===== src/rtl/mux_rr_sched.sv =====
`default_nettype none
// ============================================================================
//  Module   : mux_rr_sched
//  Purpose  : N-channel registered mux, fixed-select or round-robin grant,
//             valid/ready on every input and on the single output.
//  Revision : 1.0  initial release
// ============================================================================
module mux_rr_sched #(
    parameter int N     = 4,
    parameter int W     = 1,
    parameter int SEL_W = $clog2(N)
) (
    input  logic             clk,
    input  logic             rst,
    input  logic             mode,
    input  logic [SEL_W-1:0] sel,
    input  logic [N*W-1:0]   in_data,
    input  logic [N-1:0]     in_valid,
    output logic [N-1:0]     in_ready,
    output logic [W-1:0]     out_data,
    output logic [SEL_W-1:0] out_chan,
    output logic             out_valid,
    input  logic             out_ready
);

    localparam logic [SEL_W-1:0] C_LAST = SEL_W'(N - 1);
    localparam logic [SEL_W:0]   C_N    = (SEL_W + 1)'(N);

    logic             r_valid;
    logic [W-1:0]     r_data;
    logic [SEL_W-1:0] r_chan;
    logic [SEL_W-1:0] r_rr_ptr;

    logic             w_load_en;
    logic             w_fix_hit;
    logic             w_rr_hit;
    logic [SEL_W-1:0] w_rr_grant;
    logic [SEL_W:0]   w_scan;
    logic             w_grant_vld;
    logic [SEL_W-1:0] w_grant;
    logic [SEL_W-1:0] w_next_ptr;
    logic [W-1:0]     w_grant_data;

    // Register may accept a new word when empty or being drained this cycle.
    assign w_load_en = !r_valid || out_ready;

    // Fixed select: compare against each legal index so sel >= N never matches.
    always_comb begin
        w_fix_hit = 1'b0;
        for (int i = 0; i < N; i++) begin
            if (sel == SEL_W'(i) && in_valid[i]) begin
                w_fix_hit = 1'b1;
            end
        end
    end

    // Round robin: first valid channel scanning upward from r_rr_ptr, wrapping.
    always_comb begin
        w_rr_hit   = 1'b0;
        w_rr_grant = '0;
        w_scan     = '0;
        for (int k = 0; k < N; k++) begin
            w_scan = {1'b0, r_rr_ptr} + (SEL_W + 1)'(k);
            if (w_scan >= C_N) begin
                w_scan = w_scan - C_N;
            end
            if (!w_rr_hit && in_valid[w_scan[SEL_W-1:0]]) begin
                w_rr_hit   = 1'b1;
                w_rr_grant = w_scan[SEL_W-1:0];
            end
        end
    end

    assign w_grant     = mode ? w_rr_grant : sel;
    assign w_grant_vld = mode ? w_rr_hit   : w_fix_hit;
    assign w_next_ptr  = (w_grant == C_LAST) ? '0 : w_grant + SEL_W'(1);

    always_comb begin
        w_grant_data = '0;
        for (int i = 0; i < N; i++) begin
            if (w_grant == SEL_W'(i)) begin
                w_grant_data = in_data[i*W +: W];
            end
        end
    end

    always_comb begin
        in_ready = '0;
        for (int i = 0; i < N; i++) begin
            in_ready[i] = !rst && w_load_en && w_grant_vld && (w_grant == SEL_W'(i));
        end
    end

    always_ff @(posedge clk) begin
        if (rst) begin
            r_valid  <= 1'b0;
            r_data   <= '0;
            r_chan   <= '0;
            r_rr_ptr <= '0;
        end else if (w_load_en) begin
            if (w_grant_vld) begin
                r_valid <= 1'b1;
                r_data  <= w_grant_data;
                r_chan  <= w_grant;
                if (mode) begin
                    r_rr_ptr <= w_next_ptr;
                end
            end else begin
                r_valid <= 1'b0;
            end
        end
    end

    assign out_valid = r_valid;
    assign out_data  = r_data;
    assign out_chan  = r_chan;

endmodule
`default_nettype wire


===== config.mk =====
export PLATFORM = ihp-sg13g2
export DESIGN_NAME = mux_rr_sched
export DESIGN_NICKNAME = d
export VERILOG_FILES = /design/src/rtl/mux_rr_sched.sv
export SDC_FILE = /design/constraint.sdc
export NUM_CORES = 1
export LEC_CHECK = 0
export CAP_MARGIN = 20
export CORE_AREA = 18 18 81 84
export DETAILED_ROUTE_END_ITERATION = 7
export DIE_AREA = 0 0 99 102
export DONT_BUFFER_PORTS = 1
export PLACE_DENSITY_LB_ADDON = 0.1
export SLEW_MARGIN = 20
export SYNTH_ARGS = -nofsm -noshare
export SYNTH_HDL_FRONTEND = slang
export SYNTH_SLANG_ARGS = --single-unit
export TNS_END_PERCENT = 30

===== constraint.sdc =====
create_clock -name clk -period 1.4 [get_ports clk]
set_input_delay 0.28 -clock clk [delete_from_list [all_inputs] [get_ports clk]]
set_output_delay 0.28 -clock clk [all_outputs]
set_load 0.05 [all_outputs]

==> results of run 1 <==
-- repair_timing --
action / in CTS / in global routing
gates cloned: 0 / 0
endpoints found under the setup margin: 4 / 5
pin swaps: 5 / 4
gates resized for setup: 6 / 0
setup buffers: 6 / 2
-- sequential cells by signal (all words and copies together) (netlist names) --
signal	cells
out_chan	2
r_rr_ptr	2
out_data	1
out_valid	1
-- synthesized netlist by cell type (3+ instances only) --
master and count:
sg13g2_mux2_1 3, sg13g2_and2_1 3, sg13g2_a21oi_1 11, sg13g2_nor4_1 4, sg13g2_o21ai_1 5, sg13g2_nand2b_1 4, sg13g2_nand2_1 5, sg13g2_dfrbpq_1 6
sg13g2_inv_1 5, sg13g2_nor2_1 7
-- final timing paths --
kind,from,endpoint,slack [ns],cells past startpoint
setup / recovery,r_rr_ptr[1]$_SDFFE_PP0P_,in_ready[1],-0.05,7
hold / removal,rst,out_chan[1]$_SDFFE_PP0P_,0.18,1
setup reg to reg,r_rr_ptr[0]$_SDFFE_PP0P_,r_rr_ptr[1]$_SDFFE_PP0P_,0.10,10
hold reg to reg,r_rr_ptr[1]$_SDFFE_PP0P_,r_rr_ptr[1]$_SDFFE_PP0P_,0.44,3
-- final cells by class --
class	count	area, um^2
Fill cell	283	2633
Multi-Input combinational cell	65	745.7
Timing Repair Buffer	22	228.6
Clock buffer	3	27.22
Tie cell	6	43.55
Inverter	6	34.47
Sequential cell	6	297.6
-- power groups by stage --
stage | logic (uW) | clock network [uW] | registers, uW
CTS | 148 | 83.2 | 279
floorplan | 102 | 0 | 281
global placement | 139 | 0 | 280
global route | 167 | 93.0 | 280
detailed placement | 137 | 0 | 280
finish | 151 | 79.9 | 278
-- cells by family (layout without fill, tap and decap cells) --
| logic type | Yosys count | in the layout | synth area share |
|---|---|---|---|
| AO/OA/AOI/OAI | 21 | 21 | 0.1887 |
| XOR/XNOR | 1 | 1 | 0.01325 |
| buffers and inverters | 9 | 31 | 0.07948 |
| AND/OR/NAND/NOR | 38 | 38 | 0.3411 |
| flip-flops | 6 | 6 | 0.2682 |
| other | 1 | 6 | 0.006623 |
| multiplexers | 5 | 5 | 0.1027 |
-- metrics by stage --
stage	util	hold WS, ns	instances	TNS (ns)
2_1_floorplan	-	0.3327	86	-0.6639
3_3_place_gp	0.3172	0.3377	97	0
3_5_place_dp	0.3172	0.3378	97	0
4_1_cts	0.3398	0.1818	106	-0.2101
5_1_grt	0.3434	0.1730	108	-0.5988
6_report	0.3434	0.1837	108	-0.1620
-- layer usage --
metal | vias up | global-route usage
Metal4 | 0 | 0
Metal2 | 262 | 0.09262
Metal1 | 346 | -
Metal3 | 9 | 0.05871
Metal5 | - | 0
==> impl_metrics.tcl, run 1 <==
set metrics [dict create \
    dr_total_vias 617 \
    drt.antenna.violating_nets 0 \
    worstPathRequired_ns 1.12 \
    wl_per_cell_um 23.16 \
    diodes 0 \
    irDropWorstVdd_mv 2.239 \
    pwr-share-comb 0.296 \
    largest_stage_delay_on_the_critical_path_ns 0.23 \
    io-pin-count 22 \
    p_sw_uw 139.3 \
    synth_area_leader "sg13g2_dfrbpq_1" \
    layout.cells.most_common_list "sg13g2_buf_1, sg13g2_a21oi_1, sg13g2_tiehi" \
    detailedPlacementHpwl_um 2056 \
    critical_path_buf_inv_count 2 \
    grt_antenna_before_repair 0 \
    cts_max_level 1 \
    ys_seq_area_frac 0.2682 \
    worst_setup_hold_path_clk_slew_ns 0.04 \
    cts_buffer_depth 2 \
    routed_wl_um 2501 \
    finalWorstPathRequiredPeriod_ns 1.451 \
    design.final.nets 124 \
    layout_setup_ws_ns -0.05125 \
    layout_commonest_cell "sg13g2_buf_1" \
    grt_first_pass_wirelength_um 4003 \
    finalWeightedCongestion 0.4865 \
    crit_path_frequent_cell "sg13g2_a22oi_1" \
    cp.arrival_ns 1.17 \
    worst-path-max-fanout 8 \
    path_delay_family "compound AO/OA/AOI/OAI gates" \
    share_of_the_cycle_needed_by_the_critical_path_after_routing 1.037 \
    die_w_um 99 \
    pwr-share-seq 0.547 \
    powerDensity_nw_per_um2 369.7 \
    crit_slowest_cell "sg13g2_dfrbpq_2" \
    p_sw_frac 0.2736 \
    route.metal3.wl_um 1024 \
    row_count 17 \
    io_buffers 0 \
    setup_repair_after_global_routing_missed_its_margin "true" \
    design.core.area_um2 4010 \
    syn_inst 81 \
    max_slew_margin 0.9046 \
    preCtsSetupSlack_ns 0.02212 \
    synth_area_leaders "sg13g2_dfrbpq_1, sg13g2_a21oi_1, sg13g2_mux2_1, sg13g2_nor2_1, sg13g2_o21ai_1" \
    fin_worst_skew_ns 0.0005949 \
    detailedRoute.firstIterationViolations 40 \
    fmax_mhz 689.1 \
    number_of_global_route_vias_before_repair 648 \
    globalRouteOverflowTotal 0 \
    worstHoldPathType "in -> reg" \
    path_type_of_the_worst_setup_path "reg -> out" \
    cts_tree "built" \
    max_cap_viol_count 0 \
    fin_area_um2 1377 \
    drive_gt1_frac 0.1944 \
    total_power_uw 509.2 \
    drv_slew 0 \
    floorplan.tapcells 0 \
    layout-area-overhead-vs-synth_pct 25.66 \
    cts.sinks 6 \
    clockPowerShare 0.157 \
    numCtsBuffers 3 \
    status "complete, but fails checks" \
    setup_viol_count_final 4 \
    series_of_cell_instances_along_the_critical_path "a21oi_2, mux2_1, a22oi_1, a22oi_1, buf_2, nor4_2, buf_8" \
    tightest_slew_ns 0.2393 \
    drt_drc_violations_left 0 \
    drv_fanout 0 \
    distinct_cells_synth 31 \
    cellInternalPower_uw 369.7 \
    routed_via_density 5.713 \
    full_die_area_um2 10100 \
    die_height_um 102 \
    cts-hold-fix-buffers 0 \
    final-hold-violation-count 0 \
    synthesis.area_um2 1096 \
    critPathCaptureType "output pin" \
    failed_checks "negative setup slack" \
    clock_insertion_delay_at_the_later_pin_of_the_skew_report_ns 0.14 \
    postSynthRegisterBits 6 \
    syn_avg_cell_area_um2 13.53 \
    grt_start_max_net_pins 10 \
    post_dp_cell_area_um2 1272 \
    synth_warnings 1 \
    metal2_length_um 1440 \
    synth_largest_type_area_fraction 0.2682 \
    detailroute.wirelength.metal4_um 36 \
    grt_usage 0.03703 \
    highest_signal_layer "Metal4" \
    drtPass1Iterations 4 \
    total_leakage_power_uw 0.1688 \
    initial_utilization 0.2733 \
    cts_root_buffer "sg13g2_buf_2" \
    worst_setup_path_start_kind "flip-flop" \
    dominantRegCellSynth "sg13g2_dfrbpq_1" \
]
(Power assumes the default switching activity.)
==> run 2: changes to the inputs <==
--- a/config.mk
+++ b/config.mk
@@ -7,10 +7,12 @@
 export LEC_CHECK = 0
 export CAP_MARGIN = 20
 export CORE_AREA = 18 18 81 84
+export CTS_BUF_LIST = sg13g2_buf_4
 export DETAILED_ROUTE_END_ITERATION = 7
 export DIE_AREA = 0 0 99 102
 export DONT_BUFFER_PORTS = 1
 export PLACE_DENSITY_LB_ADDON = 0.1
+export RECOVER_POWER = 100
 export SLEW_MARGIN = 20
 export SYNTH_ARGS = -nofsm -noshare
 export SYNTH_HDL_FRONTEND = slang
==> impl_metrics.tcl, run 2 (same netlist as run 1, synthesis figures left out) <==
set metrics [dict create \
    finalWorstPathRequiredPeriod_ns 1.466 \
    worst_hold_path.endpoint "out_chan[1]$_SDFFE_PP0P_" \
    gr-max-usage-layer "Metal2" \
    die_w_um 99 \
    worstHoldPathType "in -> reg" \
    layout_setup_ws_ns -0.06604 \
    final.hold.worst_slack_ns 0.1702 \
    powerDensity_nw_per_um2 394.9 \
    die_height_um 102 \
    row_count 17 \
    total_power_uw 547.4 \
    irDropWorstVdd_mv 2.589 \
    worstPathRequired_ns 1.12 \
    finalWeightedCongestion 0.4865 \
    routed_wl_um 2492 \
    worst_setup_hold_path_clk_slew_ns 0.03 \
    cts_max_level 1 \
    gr-usage-metal2 0.09262 \
    share_of_the_cycle_needed_by_the_critical_path_after_routing 1.047 \
    worstReg2RegStart "r_rr_ptr[0]$_SDFFE_PP0P_" \
    grt_first_pass_wirelength_um 4003 \
    cts.sinks 6 \
    hold_depth 1 \
    fmax_mhz 682.1 \
    worstHoldStart "rst" \
    finalSetupTns_ns -0.1946 \
    drv_fanout 0 \
    r2r_slack_ns 0.12 \
    full_die_area_um2 10100 \
    initial_utilization 0.2733 \
    tightest_slew_ns 0.2393 \
    layout-area-overhead-vs-synth_pct 26.49 \
    grt_start_max_net_pins 10 \
    grt_usage 0.03703 \
    drt.antenna.violating_nets 0 \
    gr-usage-metal3 0.05871 \
    io_buffers 0 \
    design.final.nets 123 \
    worst-path-max-fanout 8 \
    numCtsBuffers 3 \
    detailedRoute.firstIterationViolations 24 \
    cts_root_buffer "sg13g2_buf_4" \
    layout.cells.most_common_list "sg13g2_buf_1, sg13g2_a21oi_1, sg13g2_tiehi" \
    total_leakage_power_uw 0.1687 \
    max_slew_margin 0.9046 \
    path_type_of_the_worst_setup_path "reg -> out" \
    clock_insertion_delay_at_the_later_pin_of_the_skew_report_ns 0.16 \
    wl_per_cell_um 23.29 \
    drv_slew 0 \
    drive_gt1_frac 0.1963 \
    preCtsSetupSlack_ns 0.02212 \
    global_route_metal4_usage 0 \
    grt_antenna_before_repair 0 \
    floorplan.tapcells 0 \
    finalNonFillerCells 107 \
    drt_drc_violations_left 0 \
    number_of_global_route_vias_before_repair 648 \
    cts_buffer_depth 2 \
    cp.arrival_ns 1.19 \
    setup_viol_count_final 4 \
    post-place-cells 97 \
    final-hold-violation-count 0 \
    design.core.area_um2 4010 \
    n_fill_cell 280 \
    worst_setup_path_start_kind "flip-flop" \
    layout_commonest_cell "sg13g2_buf_1" \
    dr_total_vias 610 \
    diodes 0 \
    max_cap_viol_count 0 \
    critPathCaptureType "output pin" \
    failed_checks "negative setup slack" \
    routed_via_density 5.701 \
    setup_repair_after_global_routing_missed_its_margin "true" \
    r2r_cells 10 \
    globalRouteOverflowTotal 0 \
    cts_tree "built" \
    fin_worst_skew_ns 0.0004720 \
    worstReg2RegEnd "r_rr_ptr[1]$_SDFFE_PP0P_" \
    status "complete, but fails checks" \
    detailedPlacementHpwl_um 2056 \
    drtPass1Iterations 4 \
    io-pin-count 22 \
]
## run 2: metal layers
layer	routed length [um]	vias to the layer above	share of wire
Metal1	-	345	-
Metal2	1444	261	0.58
Metal3	1027	4	0.41
Metal4	21	0	0.0084
Metal5	0	-	0
## run 2: where the power goes
group / switching [uW] / internal (uW)
sequential: 25.1 / 254
combinational: 76.3 / 73.6
clock: 40.2 / 78.0
## run 2: how the worst max path moves through the flow
stage / startpoint / end / slack (ns) / depth (start not counted)
floorplan: in_valid[2] / in_ready[3] / -0.22 / 7
global placement: in_valid[1] / in_ready[2] / 0.01 / 7
detailed placement: in_valid[0] / in_ready[1] / 0.02 / 7
CTS: r_rr_ptr[1]$_SDFFE_PP0P_ / in_ready[1] / -0.07 / 7
global route: r_rr_ptr[1]$_SDFFE_PP0P_ / in_ready[1] / -0.15 / 7
finish: r_rr_ptr[1]$_SDFFE_PP0P_ / in_ready[1] / -0.07 / 7
## run 2: final cells by class
type,count,area (um^2),area share
flip-flops and latches,6,297.6,0.2147
clock buffers,3,43.55,0.03141
tie cells,6,43.55,0.03141
multi-input cells,65,745.7,0.5380
repair buffers,21,221.4,0.1597
inverters,6,34.47,0.02487
## run 2: timing repair
item                                    in CTS  in global routing
pin swaps                                    5                  5
hold endpoints to repair                     0                  0
endpoints found under the setup margin       4                  5
setup buffers                                6                  1
gates resized for setup                      6                  0
hold buffers                                 0                  0
## run 2: metrics by stage
step,utilization,instance area (um^2)
after floorplan,-,1154
after global placement,0.3172,1272
after detailed placement,0.3172,1272
after CTS,0.3439,1379
after global routing,0.3457,1386
final,0.3457,1386
## run 2: critical path, cell delays in order, from the launching register on
cell and delay (ns):
sg13g2_dfrbpq_2 0.22, sg13g2_a21oi_2 0.07, sg13g2_mux2_1 0.12, sg13g2_a22oi_1 0.10, sg13g2_a22oi_1 0.11, sg13g2_buf_2 0.11
sg13g2_nor4_2 0.17, sg13g2_buf_8 0.13
==> run 3: changes to the inputs <==
--- a/config.mk
+++ b/config.mk
@@ -11,7 +11,7 @@
 export DETAILED_ROUTE_END_ITERATION = 7
 export DIE_AREA = 0 0 99 102
 export DONT_BUFFER_PORTS = 1
-export PLACE_DENSITY_LB_ADDON = 0.1
+export PLACE_DENSITY_LB_ADDON = 0.25
 export RECOVER_POWER = 100
 export SLEW_MARGIN = 20
 export SYNTH_ARGS = -nofsm -noshare
==> impl_metrics.tcl, run 3 (same netlist as run 1, synthesis figures left out) <==
set metrics [dict create \
    r2r_cells 13 \
    full_die_area_um2 10100 \
    worstHoldStart "rst" \
    finalWeightedCongestion 0.4791 \
    path_type_of_the_worst_setup_path "reg -> out" \
    worst_setup_path_start_kind "flip-flop" \
    worst_setup_hold_path_clk_slew_ns 0.03 \
    total_leakage_power_uw 0.1640 \
    grt_usage 0.03838 \
    post-place-cells 95 \
    cp.arrival_ns 1.25 \
    route.metal3.wl_um 889 \
    layout-area-overhead-vs-synth_pct 36.26 \
    layout_commonest_cell "sg13g2_buf_1" \
    wl_per_cell_um 21.65 \
    design.final.nets 135 \
    final_core_util 0.3724 \
    layout_setup_ws_ns -0.1346 \
    tightest_slew_ns 0.2404 \
    worst_hold_path.endpoint "out_valid$_SDFFE_PP0P_" \
    critical_path_buf_inv_count 5 \
    worstPathRequired_ns 1.12 \
    diodes 0 \
    metal2_length_um 1674 \
    max_slew_margin 0.9041 \
    cts_buffer_depth 2 \
    number_of_global_route_vias_before_repair 636 \
    crit_path_frequent_cell "sg13g2_buf_1" \
    cts_root_buffer "sg13g2_buf_4" \
    worstReg2RegEnd "out_data$_SDFFE_PP0P_" \
    grt_antenna_before_repair 0 \
    share_of_the_cycle_needed_by_the_critical_path_after_routing 1.096 \
    drt_drc_violations_left 0 \
    globalRouteOverflowTotal 0 \
    final-hold-violation-count 0 \
    drv_fanout 0 \
    path_delay_family "buffers and inverters" \
    r2r_slack_ns -0.10 \
    design.core.area_um2 4010 \
    io_buffers 0 \
    hold_depth 1 \
    fmax_mhz 651.7 \
    detailroute.wirelength.metal4_um 11 \
    detailedRoute.firstIterationViolations 29 \
    die_height_um 102 \
    cts_max_level 1 \
    final.hold.worst_slack_ns 0.1713 \
    worstReg2RegStart "r_rr_ptr[1]$_SDFFE_PP0P_" \
    finalWorstPathRequiredPeriod_ns 1.535 \
    worst-path-max-fanout 6 \
    worstHoldPathType "in -> reg" \
    cts.sinks 6 \
    initial_utilization 0.2733 \
    routed_via_density 5.622 \
    layout.cells.most_common_list "sg13g2_buf_1, sg13g2_a21oi_1, sg13g2_tiehi" \
    numCtsBuffers 3 \
    die_w_um 99 \
    grt_first_pass_wirelength_um 4204 \
    finalNonFillerCells 119 \
    drtPass1Iterations 4 \
    n_fill_cell 262 \
    irDropWorstVdd_mv 1.380 \
    setup_repair_after_global_routing_missed_its_margin "true" \
    fin_worst_skew_ns 0.002981 \
    critPathCaptureType "output pin" \
    floorplan.tapcells 0 \
    detailedPlacementHpwl_um 2036 \
    clock_insertion_delay_at_the_later_pin_of_the_skew_report_ns 0.16 \
    finalSetupTns_ns -0.5371 \
    powerDensity_nw_per_um2 381.7 \
    crit_slowest_cell "sg13g2_dfrbpq_2" \
    largest_stage_delay_on_the_critical_path_ns 0.20 \
    dr_total_vias 669 \
    grt_start_max_net_pins 10 \
    io-pin-count 22 \
    cts-hold-fix-buffers 0 \
    drv_slew 0 \
    failed_checks "negative setup slack" \
    series_of_cell_instances_along_the_critical_path "buf_1, nor2_1, buf_2, a21oi_1, a22oi_1, buf_1, inv_2, nor4_2, buf_8" \
    status "complete, but fails checks" \
    cts_tree "built" \
    setup_viol_count_final 5 \
    drive_gt1_frac 0.2101 \
    routed_wl_um 2576 \
    highest_signal_layer "Metal4" \
    max_cap_viol_count 0 \
    row_count 17 \
    drt.antenna.violating_nets 0 \
    total_power_uw 570.0 \
]
==> run 3: cell count changes in the layout (fill, tap and decap cells not counted), sizes merged <==
cell | previous run | this run
buf | 24 | 36
==> run 3: cell type report <==
| class | count | area [um^2] | share of cell area |
|---|---|---|---|
| sequential | 6 | 297.6 | 0.1993 |
| inverter | 6 | 34.47 | 0.02309 |
| clock buffer | 3 | 43.55 | 0.02916 |
| tie | 6 | 43.55 | 0.02916 |
| multi-input combinational | 65 | 760.2 | 0.5091 |
| timing repair buffer | 33 | 313.9 | 0.2102 |
==> run 3: per-layer routing <==
metal / GRT usage / vias up
Metal1: - / 369
Metal2: 0.1077 / 296
Metal3: 0.05165 / 4
Metal4: 0 / 0
Metal5: 0 / -
==> run 3: how the worst max path moves through the flow <==
stage | depth (start not counted) | end | start | slack (ns)
after global placement | 7 | in_ready[1] | r_rr_ptr[1]$_SDFFE_PP0P_ | -0.03
after floorplan | 7 | in_ready[3] | in_valid[2] | -0.22
after detailed placement | 7 | in_ready[1] | r_rr_ptr[1]$_SDFFE_PP0P_ | -0.05
after CTS | 9 | in_ready[3] | r_rr_ptr[0]$_SDFFE_PP0P_ | -0.12
after global routing | 9 | in_ready[3] | r_rr_ptr[1]$_SDFFE_PP0P_ | -0.24
final | 9 | in_ready[3] | r_rr_ptr[1]$_SDFFE_PP0P_ | -0.13
==> run 3: timing repair <==
item                       in CTS  in global routing
cloned                          0                  0
setup endpoints to repair       4                  5
setup buffers                  16                  5
pin swaps                      11                  4
resized for setup               7                  3
==> run 3: stage by stage <==
step | cell area (um^2) | worst slack, ns
4_1_cts | 1433 | -0.1205
2_1_floorplan | 1154 | -0.2238
6_report | 1493 | -0.1346
5_1_grt | 1493 | -0.2439
3_3_place_gp | 1256 | -0.02926
3_5_place_dp | 1256 | -0.04535
==> run 3: worst register-to-register path: cells and delay by family (launching register included) <==
kind | cells | stage delay [ns]
AND/OR/NAND/NOR | 2 | 0.21
multiplexers | 2 | 0.29
flip-flops | 1 | 0.20
AO/OA/AOI/OAI | 1 | 0.10
buffers and inverters | 8 | 0.57
==> run 3: report_power, final <==
part           switching (uW)  total (uW)  internal (uW)
Clock                    42.5         121           78.0
Combinational            85.0         172           86.9
Sequential               23.5         277            254
Total                     151         570            419
